This run uses the ASAP7 PDK with modified .lib files. The gates' delay, capacitance and power values were changed, so the results differ from those of the original ASAP7. The other PDK files (.lef, .gds, wire RC) are unchanged.

[src/rtl/multisim_server_apb_pull.sv]
// APB master that pulls one request at a time from a valid/ready source,
// runs a SETUP/ACCESS transfer, and presents the response (or a timeout) to a consumer.
module multisim_server_apb_pull #(
    parameter type         apb_req_t      = logic [63:0],
    parameter type         apb_resp_t     = logic [31:0],
    parameter int unsigned TIMEOUT_CYCLES = 1024
) (
    input  logic      clk,
    input  logic      rst_n,
    input  logic      i_req_valid,
    output logic      o_req_ready,
    input  apb_req_t  i_req,
    output logic      o_resp_valid,
    input  logic      i_resp_ready,
    output apb_resp_t o_resp,
    output logic      o_resp_timeout,
    output apb_req_t  o_apb_m_req,
    input  apb_resp_t i_apb_m_resp,
    output logic      o_apb_m_psel,
    output logic      o_apb_m_penable,
    input  logic      i_apb_m_pready,
    output logic      o_busy
);

    typedef enum logic [1:0] {IDLE, SETUP, ACCESS, RESP} state_t;

    localparam logic [32:0] TO_LIMIT = 33'(TIMEOUT_CYCLES);

    state_t      state_q, state_d;
    logic [31:0] cnt_q;
    logic        up_q;
    logic        accept;
    logic        to_hit;

    // up_q keeps the request port closed until the first edge after reset release
    assign accept = (state_q == IDLE) && up_q && i_req_valid;
    assign to_hit = (TIMEOUT_CYCLES != 0) && (({1'b0, cnt_q} + 33'd1) >= TO_LIMIT);

    always_ff @(posedge clk or negedge rst_n) begin
        if (!rst_n) begin
            state_q <= IDLE;
            up_q    <= 1'b0;
        end else begin
            state_q <= state_d;
            up_q    <= 1'b1;
        end
    end

    always_comb begin
        state_d = state_q;
        case (state_q)
            IDLE:    if (accept) state_d = SETUP;
            SETUP:   state_d = ACCESS;
            ACCESS:  if (i_apb_m_pready || to_hit) state_d = RESP;
            RESP:    if (i_resp_ready) state_d = IDLE;
            default: state_d = IDLE;
        endcase
    end

    always_comb begin
        o_req_ready     = (state_q == IDLE) && up_q;
        o_apb_m_psel    = (state_q == SETUP) || (state_q == ACCESS);
        o_apb_m_penable = (state_q == ACCESS);
        o_resp_valid    = (state_q == RESP);
        o_busy          = (state_q != IDLE);
    end

    // Counter saturates so it cannot wrap when the timeout is disabled
    always_ff @(posedge clk or negedge rst_n) begin
        if (!rst_n) begin
            o_apb_m_req    <= '0;
            o_resp         <= '0;
            o_resp_timeout <= 1'b0;
            cnt_q          <= '0;
        end else begin
            if (accept) begin
                o_apb_m_req <= i_req;
                cnt_q       <= '0;
            end
            if (state_q == ACCESS) begin
                if (i_apb_m_pready) begin
                    o_resp         <= i_apb_m_resp;
                    o_resp_timeout <= 1'b0;
                end else begin
                    if (cnt_q != 32'hFFFF_FFFF) cnt_q <= cnt_q + 32'd1;
                    if (to_hit) begin
                        o_resp         <= '0;
                        o_resp_timeout <= 1'b1;
                    end
                end
            end
        end
    end

endmodule

[config.mk]
export PLATFORM = asap7
export DESIGN_NAME = multisim_server_apb_pull
export DESIGN_NICKNAME = d
export VERILOG_FILES = /design/src/rtl/multisim_server_apb_pull.sv
export SDC_FILE = /design/constraint.sdc
export NUM_CORES = 1
export LEC_CHECK = 0
export BC_NLDM_LIB_FILES = /design/modified/asap7sc7p5t_AO_RVT_FF_nldm_211120.lib /design/modified/asap7sc7p5t_INVBUF_RVT_FF_nldm_220122.lib /design/modified/asap7sc7p5t_OA_RVT_FF_nldm_211120.lib /design/modified/asap7sc7p5t_SIMPLE_RVT_FF_nldm_211120.lib /design/modified/asap7sc7p5t_SEQ_RVT_FF_nldm_220123.lib
export BUFFER_PORTS_ARGS = -buffer_cell BUFx2_ASAP7_75t_R
export CAP_MARGIN = 25
export CORE_MARGIN = 1
export CORE_UTILIZATION = 58
export CORNER = BC
export CTS_CLUSTER_SIZE = 20
export DETAILED_ROUTE_END_ITERATION = 7
export GPL_ROUTABILITY_DRIVEN = 0
export PLACE_DENSITY = 0.86
export SLEW_MARGIN = 20
export SYNTH_ARGS = -nofsm -noshare
export SYNTH_HDL_FRONTEND = slang
export SYNTH_SLANG_ARGS = --single-unit
[constraint.sdc]
# times in ps, capacitances in fF
create_clock -name clk -period 1190 [get_ports clk]
set_input_delay 59.5 -clock clk [delete_from_list [all_inputs] [get_ports clk]]
set_output_delay 59.5 -clock clk [all_outputs]
set_load 5 [all_outputs]
[asap7_excerpts/config.mk]
# Some lines of asap7/config.mk
# The design's config.mk overrides what is set with ?=.
export DONT_USE_CELLS          = *x1p*_ASAP7* *xp*_ASAP7*
export DONT_USE_CELLS          += SDF* ICG*
export PLACE_DENSITY ?= 0.60
export MIN_ROUTING_LAYER       ?= M2
export MIN_CLK_ROUTING_LAYER   ?= M4
export MAX_ROUTING_LAYER       ?= M7
[asap7_excerpts/tech.lef]
# Some lines of asap7/lef/asap7_tech_1x_201209.lef
LAYER M1
  TYPE ROUTING ;
  DIRECTION VERTICAL ;
  PITCH 0.036 ;
  WIDTH 0.018 ;
END M1
LAYER M2
  TYPE ROUTING ;
  DIRECTION HORIZONTAL ;
  WIDTH 0.018 ;
  PITCH 0.045 0.036 ;
END M2
LAYER M3
  TYPE ROUTING ;
  DIRECTION VERTICAL ;
  PITCH 0.036 ;
  WIDTH 0.018 ;
END M3
LAYER M4
  TYPE ROUTING ;
  DIRECTION HORIZONTAL ;
  PITCH 0.048 ;
  WIDTH 0.024 ;
END M4
LAYER M5
  TYPE ROUTING ;
  DIRECTION VERTICAL ;
  PITCH 0.048 ;
  WIDTH 0.024 ;
END M5
LAYER M6
  TYPE ROUTING ;
  DIRECTION HORIZONTAL ;
  PITCH 0.064 ;
  WIDTH 0.032 ;
END M6
LAYER M7
  TYPE ROUTING ;
  DIRECTION VERTICAL ;
  PITCH 0.064 ;
  WIDTH 0.032 ;
  TYPE ROUTING ;
  DIRECTION VERTICAL ;
END M7
# Some lines of asap7/lef/asap7sc7p5t_28_R_1x_220121a.lef
SITE asap7sc7p5t
  CLASS CORE ;
  SIZE 0.054 BY 0.270 ;
END asap7sc7p5t
[asap7_excerpts/setRC.tcl]
# Some lines of asap7/setRC.tcl
# Resistance in kohm and capacitance in fF, per um of wire. Final timing uses extracted values instead.
set_layer_rc -layer M2 -resistance 4.62311E-02 -capacitance 1.84542E-01
set_layer_rc -layer M3 -resistance 3.63251E-02 -capacitance 1.53955E-01
set_layer_rc -layer M4 -resistance 2.03083E-02 -capacitance 1.89434E-01
set_layer_rc -layer M5 -resistance 1.93005E-02 -capacitance 1.71593E-01
set_layer_rc -layer M6 -resistance 1.18619E-02 -capacitance 1.76146E-01
set_layer_rc -layer M7 -resistance 1.25311E-02 -capacitance 1.47030E-01
set_wire_rc -signal -resistance 3.23151E-02 -capacitance 1.73323E-01
set_wire_rc -clock -resistance 5.13971E-02 -capacitance 1.44549E-01
[asap7_excerpts/modified/cells.lib]
/* Modified .lib (not the original ASAP7 values) */
/* An excerpt, not the whole library; the values are the modified ones that the flow read. It holds,
   for a selection of cell families, the type with the most instances after synthesis of the first
   run. It also covers part of the worst setup path after synthesis of the first run. Delay tables
   are given for some arcs of that path, cut to the rows and columns near its slews and loads. Of an
   arc's conditions, only those that set its delay on the path are kept. Further tables are
   examples, with their first few index points only. Units and nominal conditions, the same in each
   file, are given once. Everything else is left out. */
/* /design/modified/asap7sc7p5t_AO_RVT_FF_nldm_211120.lib (modified) */
library (asap7sc7p5t_AO_RVT_FF_nldm_211120) {
  delay_model : table_lookup;
  capacitive_load_unit (1,ff);
  leakage_power_unit : "1pW";
  time_unit : "1ps";
  voltage_unit : "1V";
  nom_voltage : 0.77;
  lu_table_template (delay_template_7x7_x1) {
    variable_1 : input_net_transition;
    variable_2 : total_output_net_capacitance;
  }
  power_lut_template (power_template_7x7_x1) {
    variable_1 : input_transition_time;
    variable_2 : total_output_net_capacitance;
  }
  cell (AO21x1_ASAP7_75t_R) {
    area : 0.08748;
    leakage_power () {
      value : 115.641;
    }
    pin (Y) {
      direction : output;
      function : "(A1 * A2) + (B)";
      internal_power () {
        related_pin : "B";
        when : "(!A1 * !A2)";
        rise_power (power_template_7x7_x1) {
          index_1 ("5, 10, 20");
          index_2 ("0.72, 1.44");
          values ( \
            "0.144493, 0.151291", \
            "0.137555, 0.143149", \
            "0.133493, 0.138563" \
          );
        }
      }
    }
    pin (A1) {
      direction : input;
      capacitance : 0.700609;
      rise_capacitance : 0.700609;
      fall_capacitance : 0.691105;
    }
    pin (A2) {
      direction : input;
      capacitance : 0.716615;
      rise_capacitance : 0.716615;
      fall_capacitance : 0.716421;
    }
    pin (B) {
      direction : input;
      capacitance : 0.716943;
      rise_capacitance : 0.708304;
      fall_capacitance : 0.716943;
    }
  }
  cell (AOI21x1_ASAP7_75t_R) {
    area : 0.11664;
    pin (Y) {
      direction : output;
      function : "(!A1 * !B) + (!A2 * !B)";
      timing () {
        related_pin : "B";
        timing_sense : negative_unate;
        timing_type : combinational;
        when : "(A1 * !A2)";
        cell_fall (delay_template_7x7_x1) {
          index_1 ("10, 20");
          index_2 ("0.72, 1.44");
          values ( \
            "7.6566, 9.58402", \
            "9.64886, 12.1463" \
          );
        }
      }
    }
    pin (A1) {
      direction : input;
      capacitance : 1.40096;
      rise_capacitance : 1.38231;
      fall_capacitance : 1.40096;
    }
    pin (A2) {
      direction : input;
      capacitance : 1.23144;
      rise_capacitance : 1.23039;
      fall_capacitance : 1.23144;
    }
    pin (B) {
      direction : input;
      capacitance : 1.40303;
      rise_capacitance : 1.40303;
      fall_capacitance : 1.40022;
    }
  }
}
/* /design/modified/asap7sc7p5t_INVBUF_RVT_FF_nldm_220122.lib (modified) */
library (asap7sc7p5t_INVBUF_RVT_FF_nldm_211120) {
  lu_table_template (delay_template_7x7_x1) {
    variable_1 : input_net_transition;
    variable_2 : total_output_net_capacitance;
  }
  cell (BUFx12f_ASAP7_75t_R) {
    area : 0.26244;
    pin (Y) {
      direction : output;
      function : "A";
      timing () {
        related_pin : "A";
        timing_sense : positive_unate;
        timing_type : combinational;
        cell_rise (delay_template_7x7_x1) {
          index_1 ("5, 10, 20, 40");
          index_2 ("11.52, 23.04");
          values ( \
            "21.9425, 27.1185", \
            "24.3841, 29.5556", \
            "28.4246, 33.6179", \
            "33.9649, 39.2458" \
          );
        }
      }
    }
    pin (A) {
      direction : input;
      capacitance : 2.62777;
      rise_capacitance : 2.62777;
      fall_capacitance : 2.62288;
    }
  }
  cell (BUFx2_ASAP7_75t_R) {
    area : 0.0729;
    leakage_power () {
      value : 127.859;
    }
    pin (Y) {
      direction : output;
      function : "A";
    }
    pin (A) {
      direction : input;
      capacitance : 0.582812;
      rise_capacitance : 0.582812;
      fall_capacitance : 0.582473;
    }
  }
  cell (INVx1_ASAP7_75t_R) {
    area : 0.04374;
    leakage_power () {
      value : 25.7668;
    }
    pin (Y) {
      direction : output;
      function : "!A";
      timing () {
        related_pin : "A";
        timing_sense : negative_unate;
        timing_type : combinational;
        cell_rise (delay_template_7x7_x1) {
          index_1 ("5, 10, 20");
          index_2 ("0.72, 1.44, 2.88");
          values ( \
            "6.07471, 8.38454, 12.9075", \
            "7.80342, 10.3514, 14.8541", \
            "10.2499, 13.6344, 18.9677" \
          );
        }
      }
    }
    pin (A) {
      direction : input;
      capacitance : 0.717902;
      rise_capacitance : 0.717862;
      fall_capacitance : 0.717902;
    }
  }
}
/* /design/modified/asap7sc7p5t_OA_RVT_FF_nldm_211120.lib (modified) */
library (asap7sc7p5t_OA_RVT_FF_nldm_211120) {
  lu_table_template (delay_template_7x7_x1) {
    variable_1 : input_net_transition;
    variable_2 : total_output_net_capacitance;
  }
  cell (OAI21x1_ASAP7_75t_R) {
    area : 0.11664;
    leakage_power () {
      value : 103.479;
    }
    pin (Y) {
      direction : output;
      function : "(!A1 * !A2) + (!B)";
      timing () {
        related_pin : "A1";
        timing_sense : negative_unate;
        timing_type : combinational;
        cell_rise (delay_template_7x7_x1) {
          index_1 ("5, 10, 20");
          index_2 ("0.72, 1.44");
          values ( \
            "13.1897, 16.5043", \
            "15.7941, 19.0566", \
            "20.1405, 24.1759" \
          );
        }
      }
    }
    pin (A1) {
      direction : input;
      capacitance : 1.79685;
      rise_capacitance : 1.79685;
      fall_capacitance : 1.77613;
    }
    pin (A2) {
      direction : input;
      capacitance : 1.56443;
      rise_capacitance : 1.56253;
      fall_capacitance : 1.56443;
    }
    pin (B) {
      direction : input;
      capacitance : 1.99939;
      rise_capacitance : 1.99849;
      fall_capacitance : 1.99939;
    }
  }
}
/* /design/modified/asap7sc7p5t_SIMPLE_RVT_FF_nldm_211120.lib (modified) */
library (asap7sc7p5t_SIMPLE_RVT_FF_nldm_250407) {
  lu_table_template (delay_template_7x7) {
    variable_1 : input_net_transition;
    variable_2 : total_output_net_capacitance;
  }
  power_lut_template (power_template_7x7) {
    variable_1 : input_transition_time;
    variable_2 : total_output_net_capacitance;
  }
  cell (AND3x1_ASAP7_75t_R) {
    area : 0.08748;
    cell_leakage_power : 53.5203;
    leakage_power () {
      value : 53.5203;
    }
    pin (Y) {
      direction : output;
      function : "(A * B * C)";
      internal_power () {
        related_pin : "C";
        rise_power (power_template_7x7) {
          index_1 ("5, 10");
          index_2 ("0.72, 1.44, 2.88");
          values ( \
            "0.688037, 0.706722, 0.729269", \
            "0.667749, 0.686233, 0.70885" \
          );
        }
      }
    }
    pin (A) {
      direction : input;
      capacitance : 0.627189;
      rise_capacitance : 0.626325;
      fall_capacitance : 0.627189;
    }
    pin (B) {
      direction : input;
      capacitance : 0.587949;
      rise_capacitance : 0.587949;
      fall_capacitance : 0.577225;
    }
    pin (C) {
      direction : input;
      capacitance : 0.6196;
      rise_capacitance : 0.6196;
      fall_capacitance : 0.608139;
    }
  }
  cell (AND5x1_ASAP7_75t_R) {
    area : 0.11664;
    pin (Y) {
      direction : output;
      function : "(A * B * C * D * E)";
      timing () {
        related_pin : "A";
        timing_sense : positive_unate;
        timing_type : combinational;
        cell_rise (delay_template_7x7) {
          index_1 ("20, 40, 80");
          index_2 ("5.76, 11.52, 23.04");
          values ( \
            "50.8338, 69.9584, 106.535", \
            "55.9579, 75.1439, 111.741", \
            "62.5316, 82.0871, 118.962" \
          );
        }
      }
    }
    pin (A) {
      direction : input;
      capacitance : 0.54315;
      rise_capacitance : 0.541357;
      fall_capacitance : 0.54315;
    }
    pin (B) {
      direction : input;
      capacitance : 0.500197;
      rise_capacitance : 0.500197;
      fall_capacitance : 0.490472;
    }
    pin (C) {
      direction : input;
      capacitance : 0.498841;
      rise_capacitance : 0.498841;
      fall_capacitance : 0.488248;
    }
    pin (D) {
      direction : input;
      capacitance : 0.498532;
      rise_capacitance : 0.498532;
      fall_capacitance : 0.487358;
    }
    pin (E) {
      direction : input;
      capacitance : 0.537989;
      rise_capacitance : 0.537989;
      fall_capacitance : 0.525981;
    }
  }
  cell (NAND2x1_ASAP7_75t_R) {
    area : 0.08748;
    cell_leakage_power : 63.5298;
    leakage_power () {
      value : 63.5298;
    }
    pin (Y) {
      direction : output;
      function : "(!A) + (!B)";
      timing () {
        related_pin : "A";
        timing_sense : negative_unate;
        timing_type : combinational;
        cell_rise (delay_template_7x7) {
          index_1 ("5, 10, 20");
          index_2 ("0.72, 1.44");
          values ( \
            "12.563, 15.8067", \
            "15.2182, 18.4813", \
            "19.9168, 23.7993" \
          );
        }
      }
    }
    pin (A) {
      direction : input;
      capacitance : 1.07898;
      rise_capacitance : 1.07898;
      fall_capacitance : 1.04531;
    }
    pin (B) {
      direction : input;
      capacitance : 1.08055;
      rise_capacitance : 1.07894;
      fall_capacitance : 1.08055;
    }
  }
  cell (NOR2x1_ASAP7_75t_R) {
    area : 0.08748;
    cell_leakage_power : 62.8459;
    leakage_power () {
      value : 62.8459;
    }
    pin (Y) {
      direction : output;
      function : "(!A * !B)";
      timing () {
        related_pin : "A";
        timing_sense : negative_unate;
        timing_type : combinational;
        cell_rise (delay_template_7x7) {
          index_1 ("5, 10, 20");
          index_2 ("0.72, 1.44, 2.88");
          values ( \
            "13.5229, 17.2879, 24.6518", \
            "15.9519, 19.8371, 27.2378", \
            "19.0813, 23.7135, 31.9369" \
          );
        }
      }
    }
    pin (A) {
      direction : input;
      capacitance : 1.05676;
      rise_capacitance : 1.02117;
      fall_capacitance : 1.05676;
    }
    pin (B) {
      direction : input;
      capacitance : 1.07106;
      rise_capacitance : 1.07106;
      fall_capacitance : 1.06916;
    }
  }
  cell (OR3x1_ASAP7_75t_R) {
    area : 0.08748;
    cell_leakage_power : 83.7277;
    leakage_power () {
      value : 83.7277;
    }
    pin (Y) {
      direction : output;
      function : "(A) + (B) + (C)";
    }
    pin (A) {
      direction : input;
      capacitance : 0.882488;
      rise_capacitance : 0.882488;
      fall_capacitance : 0.88083;
    }
    pin (B) {
      direction : input;
      capacitance : 0.827802;
      rise_capacitance : 0.811971;
      fall_capacitance : 0.827802;
    }
    pin (C) {
      direction : input;
      capacitance : 0.872462;
      rise_capacitance : 0.85477;
      fall_capacitance : 0.872462;
    }
  }
  cell (OR5x2_ASAP7_75t_R) {
    area : 0.13122;
    pin (Y) {
      direction : output;
      function : "(A) + (B) + (C) + (D) + (E)";
      timing () {
        related_pin : "D";
        timing_sense : positive_unate;
        timing_type : combinational;
        cell_fall (delay_template_7x7) {
          index_1 ("20, 40");
          index_2 ("5.76, 11.52");
          values ( \
            "56.1915, 66.5428", \
            "59.4621, 69.8184" \
          );
        }
      }
    }
    pin (A) {
      direction : input;
      capacitance : 0.765805;
      rise_capacitance : 0.765805;
      fall_capacitance : 0.763779;
    }
    pin (B) {
      direction : input;
      capacitance : 0.705433;
      rise_capacitance : 0.690088;
      fall_capacitance : 0.705433;
    }
    pin (C) {
      direction : input;
      capacitance : 0.702748;
      rise_capacitance : 0.68647;
      fall_capacitance : 0.702748;
    }
    pin (D) {
      direction : input;
      capacitance : 0.70258;
      rise_capacitance : 0.685291;
      fall_capacitance : 0.70258;
    }
    pin (E) {
      direction : input;
      capacitance : 0.759244;
      rise_capacitance : 0.740961;
      fall_capacitance : 0.759244;
    }
  }
  cell (TIEHIx1_ASAP7_75t_R) {
    area : 0.04374;
    cell_leakage_power : 1.06376;
    leakage_power () {
      value : 1.06376;
    }
    pin (H) {
      direction : output;
      function : "1";
    }
  }
  cell (XNOR2x2_ASAP7_75t_R) {
    area : 0.16038;
    cell_leakage_power : 206.849;
    leakage_power () {
      value : 206.849;
    }
    pin (Y) {
      direction : output;
      function : "(A * B) + (!A * !B)";
      timing () {
        related_pin : "B";
        timing_sense : non_unate;
        timing_type : combinational;
        cell_rise (delay_template_7x7) {
          index_1 ("20, 40");
          index_2 ("1.44, 2.88, 5.76");
          values ( \
            "49.2522, 53.8269, 62.0483", \
            "56.5277, 61.107, 69.3327" \
          );
        }
      }
    }
    pin (A) {
      direction : input;
      capacitance : 1.3528;
      rise_capacitance : 1.34479;
      fall_capacitance : 1.3528;
    }
    pin (B) {
      direction : input;
      capacitance : 1.26792;
      rise_capacitance : 1.26792;
      fall_capacitance : 1.14777;
    }
  }
}
/* /design/modified/asap7sc7p5t_SEQ_RVT_FF_nldm_220123.lib (modified) */
library (asap7sc7p5t_SEQ_RVT_FF_nldm_220123) {
  lu_table_template (delay_template_7x7) {
    variable_1 : input_net_transition;
    variable_2 : total_output_net_capacitance;
  }
  power_lut_template (passive_power_template_7x1) {
    variable_1 : input_transition_time;
  }
  cell (DFFASRHQNx1_ASAP7_75t_R) {
    area : 0.37908;
    leakage_power () {
      value : 160.164;
    }
    pin (QN) {
      direction : output;
      function : "IQN";
      timing () {
        related_pin : "CLK";
        timing_sense : non_unate;
        timing_type : rising_edge;
        cell_fall (delay_template_7x7) {
          index_1 ("5, 10");
          index_2 ("0.72, 1.44");
          values ( \
            "72.6796, 80.477", \
            "75.7287, 83.536" \
          );
        }
      }
    }
    pin (CLK) {
      direction : input;
      capacitance : 0.503152;
      rise_capacitance : 0.503152;
      fall_capacitance : 0.502958;
      internal_power () {
        when : "(!D * !RESETN * !SETN * !QN)";
        rise_power (passive_power_template_7x1) {
          index_1 ("5, 10, 20");
          values ( \
            "0.62217, 0.613168, 0.604448" \
          );
        }
      }
    }
    pin (D) {
      direction : input;
      capacitance : 0.623429;
      rise_capacitance : 0.623429;
      fall_capacitance : 0.620511;
    }
    pin (RESETN) {
      direction : input;
      capacitance : 0.802909;
      rise_capacitance : 0.802909;
      fall_capacitance : 0.800303;
    }
    pin (SETN) {
      direction : input;
      capacitance : 1.16446;
      rise_capacitance : 1.16211;
      fall_capacitance : 1.16446;
    }
    ff (IQN,IQNN) {
      clear : "!SETN";
      clocked_on : "CLK";
      next_state : "!D";
      preset : "!RESETN";
    }
  }
}
(results with the modified .lib)
* The excerpt's cells in the synthesized netlist of the first run
Cells by type:
- DFFASRHQNx1 | count 132, area 50.039 µm²
- INVx1 | count 116, area 5.074 µm²
- AO21x1 | count 83, area 7.261 µm²
- AOI21x1 | count 68, area 7.932 µm²
- AND3x1 | count 64, area 5.599 µm²
- BUFx2 | count 36, area 2.624 µm²
- OAI21x1 | count 27, area 3.149 µm²
- OR3x1 | count 23, area 2.012 µm²
- NAND2x1 | count 11, area 0.962 µm²
- NOR2x1 | count 4, area 0.350 µm²
- BUFx12f | count 3, area 0.787 µm²
- XNOR2x2 | count 3, area 0.481 µm²
- AND5x1 | count 2, area 0.233 µm²
- OR5x2 | count 1, area 0.131 µm²
- TIEHIx1 | count 1, area 0.044 µm²
- other types (24) | count 98, area 11.474 µm²
- all cells | count 672, area 98.153 µm²

* Cell delays on the worst setup path before layout of the first run
OpenSTA, ideal clock, no wires.
Launch: kind register to register, launch clock arrival 0.0 ps
Arcs:
- DFFASRHQNx1 | arc CLK->QN, transitions rise->fall, input transition 0.0 ps, output load 1.34 fF, cell delay 76.4 ps
- BUFx6f | arc A->Y, transitions fall->fall, input transition 36.7 ps, output load 8.52 fF, cell delay 37.3 ps
- OR4x1 | arc B->Y, transitions fall->fall, input transition 18.7 ps, output load 4.48 fF, cell delay 43.1 ps
- OR5x2 | arc D->Y, transitions fall->fall, input transition 32.6 ps, output load 9.25 fF, cell delay 64.5 ps
- OR3x1 | arc B->Y, transitions fall->fall, input transition 39.4 ps, output load 3.78 fF, cell delay 39.5 ps
- XNOR2x2 | arc B->Y, transitions fall->rise, input transition 26.6 ps, output load 2.10 fF, cell delay 53.8 ps
- AND5x1 | arc A->Y, transitions rise->rise, input transition 24.4 ps, output load 1.90 fF, cell delay 39.2 ps
- AO31x2 | arc A3->Y, transitions rise->rise, input transition 23.0 ps, output load 4.03 fF, cell delay 26.4 ps
- BUFx12f | arc A->Y, transitions rise->rise, input transition 21.0 ps, output load 14.30 fF, cell delay 29.9 ps
- BUFx12f | arc A->Y, transitions rise->rise, input transition 19.8 ps, output load 13.69 fF, cell delay 29.3 ps
- AOI21x1 | arc B->Y, transitions rise->fall, input transition 19.2 ps, output load 1.40 fF, cell delay 11.8 ps
- AOI21x1 | arc B->Y, transitions fall->rise, input transition 18.5 ps, output load 0.62 fF, cell delay 12.7 ps
End of the path: arrival time 464.0 ps, required time 1159.1 ps, slack 695.1 ps

(results with the modified .lib)
==> summary.md, run 1 <==
| Metric | Value |
|---|---|
| FF+latch count, synth | 132 |
| Final slew viol count | 0 |
| Synth top area share | 0.510 |
| Vias per inst | 7.04 |
| Port buffer count | 202 |
| Total clock sinks | 132 |
| Crit start category | flop |
| Switching share of power | 0.331 |
| Gate power share | 0.417 |
| Final Hold Viols | 0 |
| H-Tree Depth | 4 |
| Die Y-Extent | 15.0 um |
| Total number of vias | 9038 |
| Clock skew | 6.39 ps |
| Post-synthesis sequential area ratio | 0.510 |
| Storage cell area | 50.0 um2 |
| Clock power share | 0.182 |
| Synth top area cells | DFFASRHQNx1 (51%), AOI21x1 (8.1%), AO21x1 (7.4%) |
| Worst-Margin Slew | 243 ps |
| Hold Path Cell Cnt | 5 |
| Syn avg cell area | 0.146 um2 |
| Area Growth Syn to Fin | 40.0% |
| Fraction of layout cells with a size suffix above 1 | 0.409 |
| CTS clk-pin slew, worst paths | 21 ps |
| Sequential share of power | 0.401 |
| Most common cell after layout, fill and taps aside | BUFx2 |
| Skew-Pair Late Insertion Delay | 106 ps |
| Setup TNS | 0 ps |
| Tcrit/Tclk final | 0.629 |
| Worst Hold Class | primary input to flop |
| Fmax | 1340 MHz |
| Final Setup Violations | 0 |
| Die X | 15.0 um |
| Dpl cells | 1054 |
| Final WL | 2870 um |
| Hold Buf Count CTS | 197 |
| Via count of the first global-routing pass | 8229 |
| Max clock buf depth | 2 |
| Final Cell Area | 137 um2 |
| Yosys warns | 1 |
| Antenna-violating nets left | 0 |
| CTS buffer count | 17 |
| Wirelength per Cell | 2.24 um |
| CTS root buf | BUFx4 |
| CTS tree | done |
| PwrDens | 10000 nW/um2 |
| Syn Inst Count | 672 |
| Layout Cells excl Fill | 1283 |
| Synth area leader | DFFASRHQNx1 |
| DPL Wire Length | 1510 um |
| MaxCap Viol Count | 0 |
| Initial Util | 0.597 |
| Floorplan row count | 47 |
| CP Capture Type | flop |
| RSZ-0062 raised after global routing | no |
| Leakage power | 75.8 nW |
| Diodes inserted | 0 |
| Die ar. | 225 um2 |
| Fin crit period | 748 ps |
| Max VDD drop | 2870 uV |
| Critical Path RT | 1265 ps |
| Int Pwr | 0.921 mW |
| Ports | 203 |
| Slew HR | 0.240 |
| Global Route Usage Sum | 0.154 |
| Fillers | 514 |
| Multi-input gate area | 38.0 um2 |
| Crit path DAT | 824 ps |
| NumNets Final | 1277 |
| Synthesized area | 98.2 um2 |
| Setup bufs post-CTS | 0 |
| Total grt overflow | 0 |
| DR iter-0 viols | 297 |
| Critical-path maximum fanout | 37 |
| Worst Hold Slack | 4.62 ps |
| Yosys cell types | 39 |
| Commonest non-fill, non-tap cells in the layout | BUFx2 (398), TIEHIx1 (133), DFFASRHQNx1 (132) |
| Area after DPL | 117 um2 |
| Drt pass-1 iters | 4 |
| Crit path kind | flop to flop |
| Global-route wire length before repair | 4410 um |
| NetSw | 0.456 mW |
| R2r worst-path depth | 9 |
| Drt drc | 0 |
| Pin count of the biggest net entering global routing | 68 |
| Status | finished, final reports clean |
| Core Box Area | 164 um2 |
## cell type report
| cell class | instances | area share |
|---|---|---|
| inverter | 116 | 0.0369 |
| tie | 133 | 0.0423 |
| sequential | 132 | 0.364 |
| multi-input combinational | 370 | 0.276 |
| tap | 94 | 0.0199 |
| clock buffer | 24 | 0.0380 |
| timing repair buffer | 406 | 0.217 |
| clock inverter | 8 | 0.00531 |
## state kept, by name (all words and copies together) (netlist names)
register,cells
cnt_q,32
state_q,2
o_apb_m_req,64
o_resp,32
o_resp_timeout,1
up_q,1
## power by group through the flow
stage / Clock (mW) / Combinational [mW] / Sequential [mW]
CTS: 0.249 / 0.557 / 0.547
global route: 0.256 / 0.587 / 0.555
global placement: 0 / 0.532 / 0.555
detailed placement: 0 / 0.536 / 0.557
floorplan: 0 / 0.450 / 0.536
finish: 0.250 / 0.574 / 0.552
## cell usage after synthesis, drive strengths merged
library cell / instances
OAI21: 27
AO21: 83
NOR2: 6
AND3: 64
AO32: 4
XOR2: 2
INV: 116
OR5: 5
OAI22: 1
OA211: 1
OR4: 21
NOR3: 2
OA21: 17
OR3: 23
AOI21: 68
OA22: 1
NAND3: 2
AND4: 4
AOI22: 1
TIEHI: 1
DFFASRHQN: 132
AND5: 3
NAND2: 12
AND2: 5
BUF: 53
AO31: 1
XNOR2: 5
OR2: 12
## worst paths after layout
check / slack [ps] / startpoint / to
setup / recovery: 442 / cnt_q[11] / o_resp[31]
hold / removal: 5 / i_apb_m_resp[30] / o_resp[30]
setup reg to reg: 442 / cnt_q[11] / o_resp[31]
hold reg to reg: 76 / o_resp[17] / o_resp[17]
max in group asynchronous: 1057 / rst_n / o_apb_m_req[34]
min in group asynchronous: 32 / rst_n / up_q
## layer usage
metal / wire, um / track usage
M2: 793 / 0.324
M3: 1510 / 0.336
M4: 413 / 0.0409
M5: 150 / 0.0518
M6: 0 / 0
M7: 0 / 0
## cells by family after synthesis
family | after synthesis | share of synthesized area
XOR/XNOR | 7 | 0.0119
buffers and inverters | 169 | 0.104
AND/OR/NAND/NOR | 159 | 0.156
flip-flops | 132 | 0.510
other | 1 | 0.000446
AO/OA/AOI/OAI | 204 | 0.217
## critical path, stage by stage (launching register included)
cell	delay, ps
DFFASRHQNx1	137
OR4x1	62
OR5x2	81
NOR2x2	52
OA22x2	52
AND5x2	39
AO31x2	79
BUFx3	112
AOI21x1	31
AOI21x1	22
## through the flow
step / power (mW) / setup WS [ps] / util
CTS: 1.35 / 477 / 0.835
detailed placement: 1.09 / 479 / 0.711
floorplan: 0.986 / 695 / -
global route: 1.40 / 443 / 0.835
global placement: 1.09 / 485 / 0.711
finish: 1.38 / 442 / 0.835
(Power assumes the default switching activity.)
==> run 2: changes to the inputs <==
--- a/config.mk
+++ b/config.mk
@@ -9,12 +9,12 @@
 export BUFFER_PORTS_ARGS = -buffer_cell BUFx2_ASAP7_75t_R
 export CAP_MARGIN = 25
 export CORE_MARGIN = 1
-export CORE_UTILIZATION = 58
+export CORE_UTILIZATION = 49
 export CORNER = BC
 export CTS_CLUSTER_SIZE = 20
 export DETAILED_ROUTE_END_ITERATION = 7
 export GPL_ROUTABILITY_DRIVEN = 0
-export PLACE_DENSITY = 0.86
+export PLACE_DENSITY = 0.78
 export SLEW_MARGIN = 20
 export SYNTH_ARGS = -nofsm -noshare
 export SYNTH_HDL_FRONTEND = slang
==> constraint.sdc (replaced) <==
# times in ps, capacitances in fF
create_clock -name clk -period 675 [get_ports clk]
set_input_delay 33.75 -clock clk [delete_from_list [all_inputs] [get_ports clk]]
set_output_delay 33.75 -clock clk [all_outputs]
set_load 5 [all_outputs]
(results with the modified .lib)
==> summary.md, run 2 (synthesized netlist as in run 1, its figures left out) <==
| Metric | Value |
|---|---|
| Slew HR | 0.243 (+0.00256) |
| Die ar. | 261 um2 (+16%) |
| DPL Wire Length | 1570 um (+3.8%) |
| Crit path DAT | 729 ps (-95 ps) |
| Tcrit/Tclk final | 0.962 (+0.333) |
| Setup TNS | 0 ps (unchanged) |
| CP cell instances | OR4x1 > OR5x2 > NOR2x2 > OA22x2 > AND5x2 > AO31x2 > BUFx6f > AOI21x1 > BUFx2 > AOI21x1 > BUFx2 |
| Critical Path RT | 755 ps (-511 ps) |
| Layout Cells excl Fill | 1450 (+13%) |
| Final Hold Viols | 0 (unchanged) |
| Wirelength per Cell | 2.08 um (-6.9%) |
| Die Y-Extent | 16.2 um (+7.6%) |
| CTS root buf | BUFx4 |
| DR iter-0 viols | 269 (-9.4%) |
| Final WL | 3020 um (+5.2%) |
| Post-route M2 wirelength | 835 um (+5.3%) |
| Drt pass-1 iters | 4 (unchanged) |
| Initial Util | 0.496 (-0.101) |
| Max VDD drop | 5340 uV (+86%) |
| R2r worst-path depth | 11 (+2) |
| H-Tree Depth | 4 (unchanged) |
| Core Box Area | 198 um2 (+20%) |
| Largest regs | o_apb_m_req x64, cnt_q x32, o_resp x32 |
| DR WL M3 | 1590 um (+5.4%) |
| Clock power share | 0.156 (-0.026) |
| Max incr delay on CP | 124 ps (-13 ps) |
| Fmax | 1540 MHz (+15%) |
| Area Growth Syn to Fin | 52.0% |
| Ports | 203 (unchanged) |
| Worst Hold Class | primary input to flop |
| Post-Place Setup Slack | 98.9 ps (-380 ps) |
| Via count of the first global-routing pass | 8046 (-2.2%) |
| Crit path launch | cnt_q[10] |
| Final slew viol count | 0 (unchanged) |
| Status | finished, final reports clean |
| MaxCap Viol Count | 0 (unchanged) |
| Port buffer count | 202 (unchanged) |
| Critical-path maximum fanout | 16 (-57%) |
| Global Route Usage Sum | 0.117 (-0.0370) |
| Dpl cells | 1072 (+1.7%) |
| Max clock buf depth | 2 (unchanged) |
| Gate power share | 0.469 (+0.052) |
| Utilization after layout | 0.754 (-0.0813) |
| Total number of vias | 9660 (+6.9%) |
| Slowest CP cell | DFFASRHQNx1 |
| Hold worst-path end | o_resp[1] |
| Crit path kind | flop to flop |
| Antenna-violating nets left | 0 (unchanged) |
| CTS buffer count | 17 (unchanged) |
| Setup bufs post-CTS | 0 (unchanged) |
| CP Capture Type | flop |
| Grt M4 use | 0.0308 (-0.0101) |
| NetSw | 0.850 mW (+87%) |
| Total clock sinks | 132 (unchanged) |
| WP buf/inv | 3 (+2) |
| Final Cell Area | 149 um2 (+8.6%) |
| Reg-to-Reg Start | cnt_q[10] |
| M3 global-route usage | 0.241 (-0.0949) |
| Largest reg by FF count | o_apb_m_req |
| Total grt overflow | 0 (unchanged) |
| Max FFs per register | 64 (unchanged) |
| Int Pwr | 1.72 mW (+86%) |
| CTS clk-pin slew, worst paths | 20 ps (about the same) |
| Worst reg2reg setup slack | 26 ps (-416 ps) |
| Leakage power | 88.4 nW (+17%) |
| Fin crit period | 649 ps (-99.0 ps) |
| Drt drc | 0 (unchanged) |
| Crit start category | flop |
| GRT busiest layer | M2 |
| Worst-Margin Slew | 242 ps (-0.818 ps) |
| Skew-Pair Late Insertion Delay | 109 ps (+3 ps) |
| Die X | 16.2 um (+7.6%) |
| RSZ-0062 raised after global routing | no |
| Clock skew | 9.96 ps (+3.56 ps) |
| Diodes inserted | 0 (unchanged) |
| Vias per inst | 6.66 (-5.4%) |
| Global-route wire length before repair | 3990 um (-9.5%) |
| Hold Buf Count CTS | 222 (+13%) |
| Hold path start | i_apb_m_resp[1] |
| Worst Hold Slack | 4.61 ps (-0.00693 ps) |
| GRT M2 Usage | 0.263 (-0.0610) |
| Final worst slack | 25.5 ps (-416 ps) |
| NumNets Final | 1434 (+12%) |
| CTS tree | done |
| Most common cell after layout, fill and taps aside | BUFx2 |
| Final Setup Violations | 0 (unchanged) |
| Pin count of the biggest net entering global routing | 73 (+7.4%) |
| R2r endpoint | o_resp[18] |
| Sequential share of power | 0.375 (-0.026) |
| M4 wire length | 419 um (+1.5%) |
| Switching share of power | 0.331 (about the same) |
| Hold Path Cell Cnt | 6 (+1) |
| PwrDens | 17200 nW/um2 (+72%) |
| Area after DPL | 118 um2 (+1.0%) |
| Floorplan row count | 52 (+11%) |
| Total Power | 2.57 mW (+86%) |
| Crit-path leading delay family | simple AND/OR/NAND/NOR gates |
| Fraction of layout cells with a size suffix above 1 | 0.478 (+0.0690) |
| Commonest non-fill, non-tap cells in the layout | BUFx2 (547), TIEHIx1 (133), DFFASRHQNx1 (132) |
[run 2: cell count changes in the layout (fill, tap and decap cells not counted), sizes merged]
cell     previous run  this run
BUF               430       583
INV               124       126
CKINVDC             0         2
[run 2: cell type report]
class / count / area (um2)
flip-flops and latches: 132 / 50.0
inverters: 116 / 5.07
well taps: 104 / 3.03
clock buffers: 20 / 4.08
clock inverters: 12 / 1.60
multi-input cells: 370 / 38.0
tie cells: 133 / 5.82
fillers: 716 / 48.7
repair buffers: 563 / 41.6
[run 2: how the worst max path moves through the flow]
stage	slack, ps	to	depth (start not counted)
2_1_floorplan	180	o_resp[23]	11
3_3_place_gp	104	o_resp[25]	9
3_5_place_dp	99	o_resp[25]	9
4_1_cts	45	o_resp[29]	11
5_1_grt	15	o_resp[29]	11
6_report	26	o_resp[18]	11
[run 2: power groups by stage]
stage | clock (mW) | sequential [mW] | combinational (mW)
detailed placement | 0 | 0.974 | 0.958
floorplan | 0 | 0.945 | 0.794
finish | 0.400 | 0.963 | 1.20
global placement | 0 | 0.971 | 0.951
global route | 0.410 | 0.969 | 1.24
CTS | 0.399 | 0.956 | 1.14
[run 2: routing by layer]
metal / share of wire / vias up
M2: 0.28 / 5013
M6: 0 / 0
M3: 0.53 / 1043
M4: 0.14 / 181
M1: - / 3423
M7: 0 / -
M5: 0.057 / 0
[run 2: worst min-delay path, delay by kind of cell]
family / cells / cell delay, ps
buffers and inverters: 4 / 88
AO/OA/AOI/OAI: 2 / 19
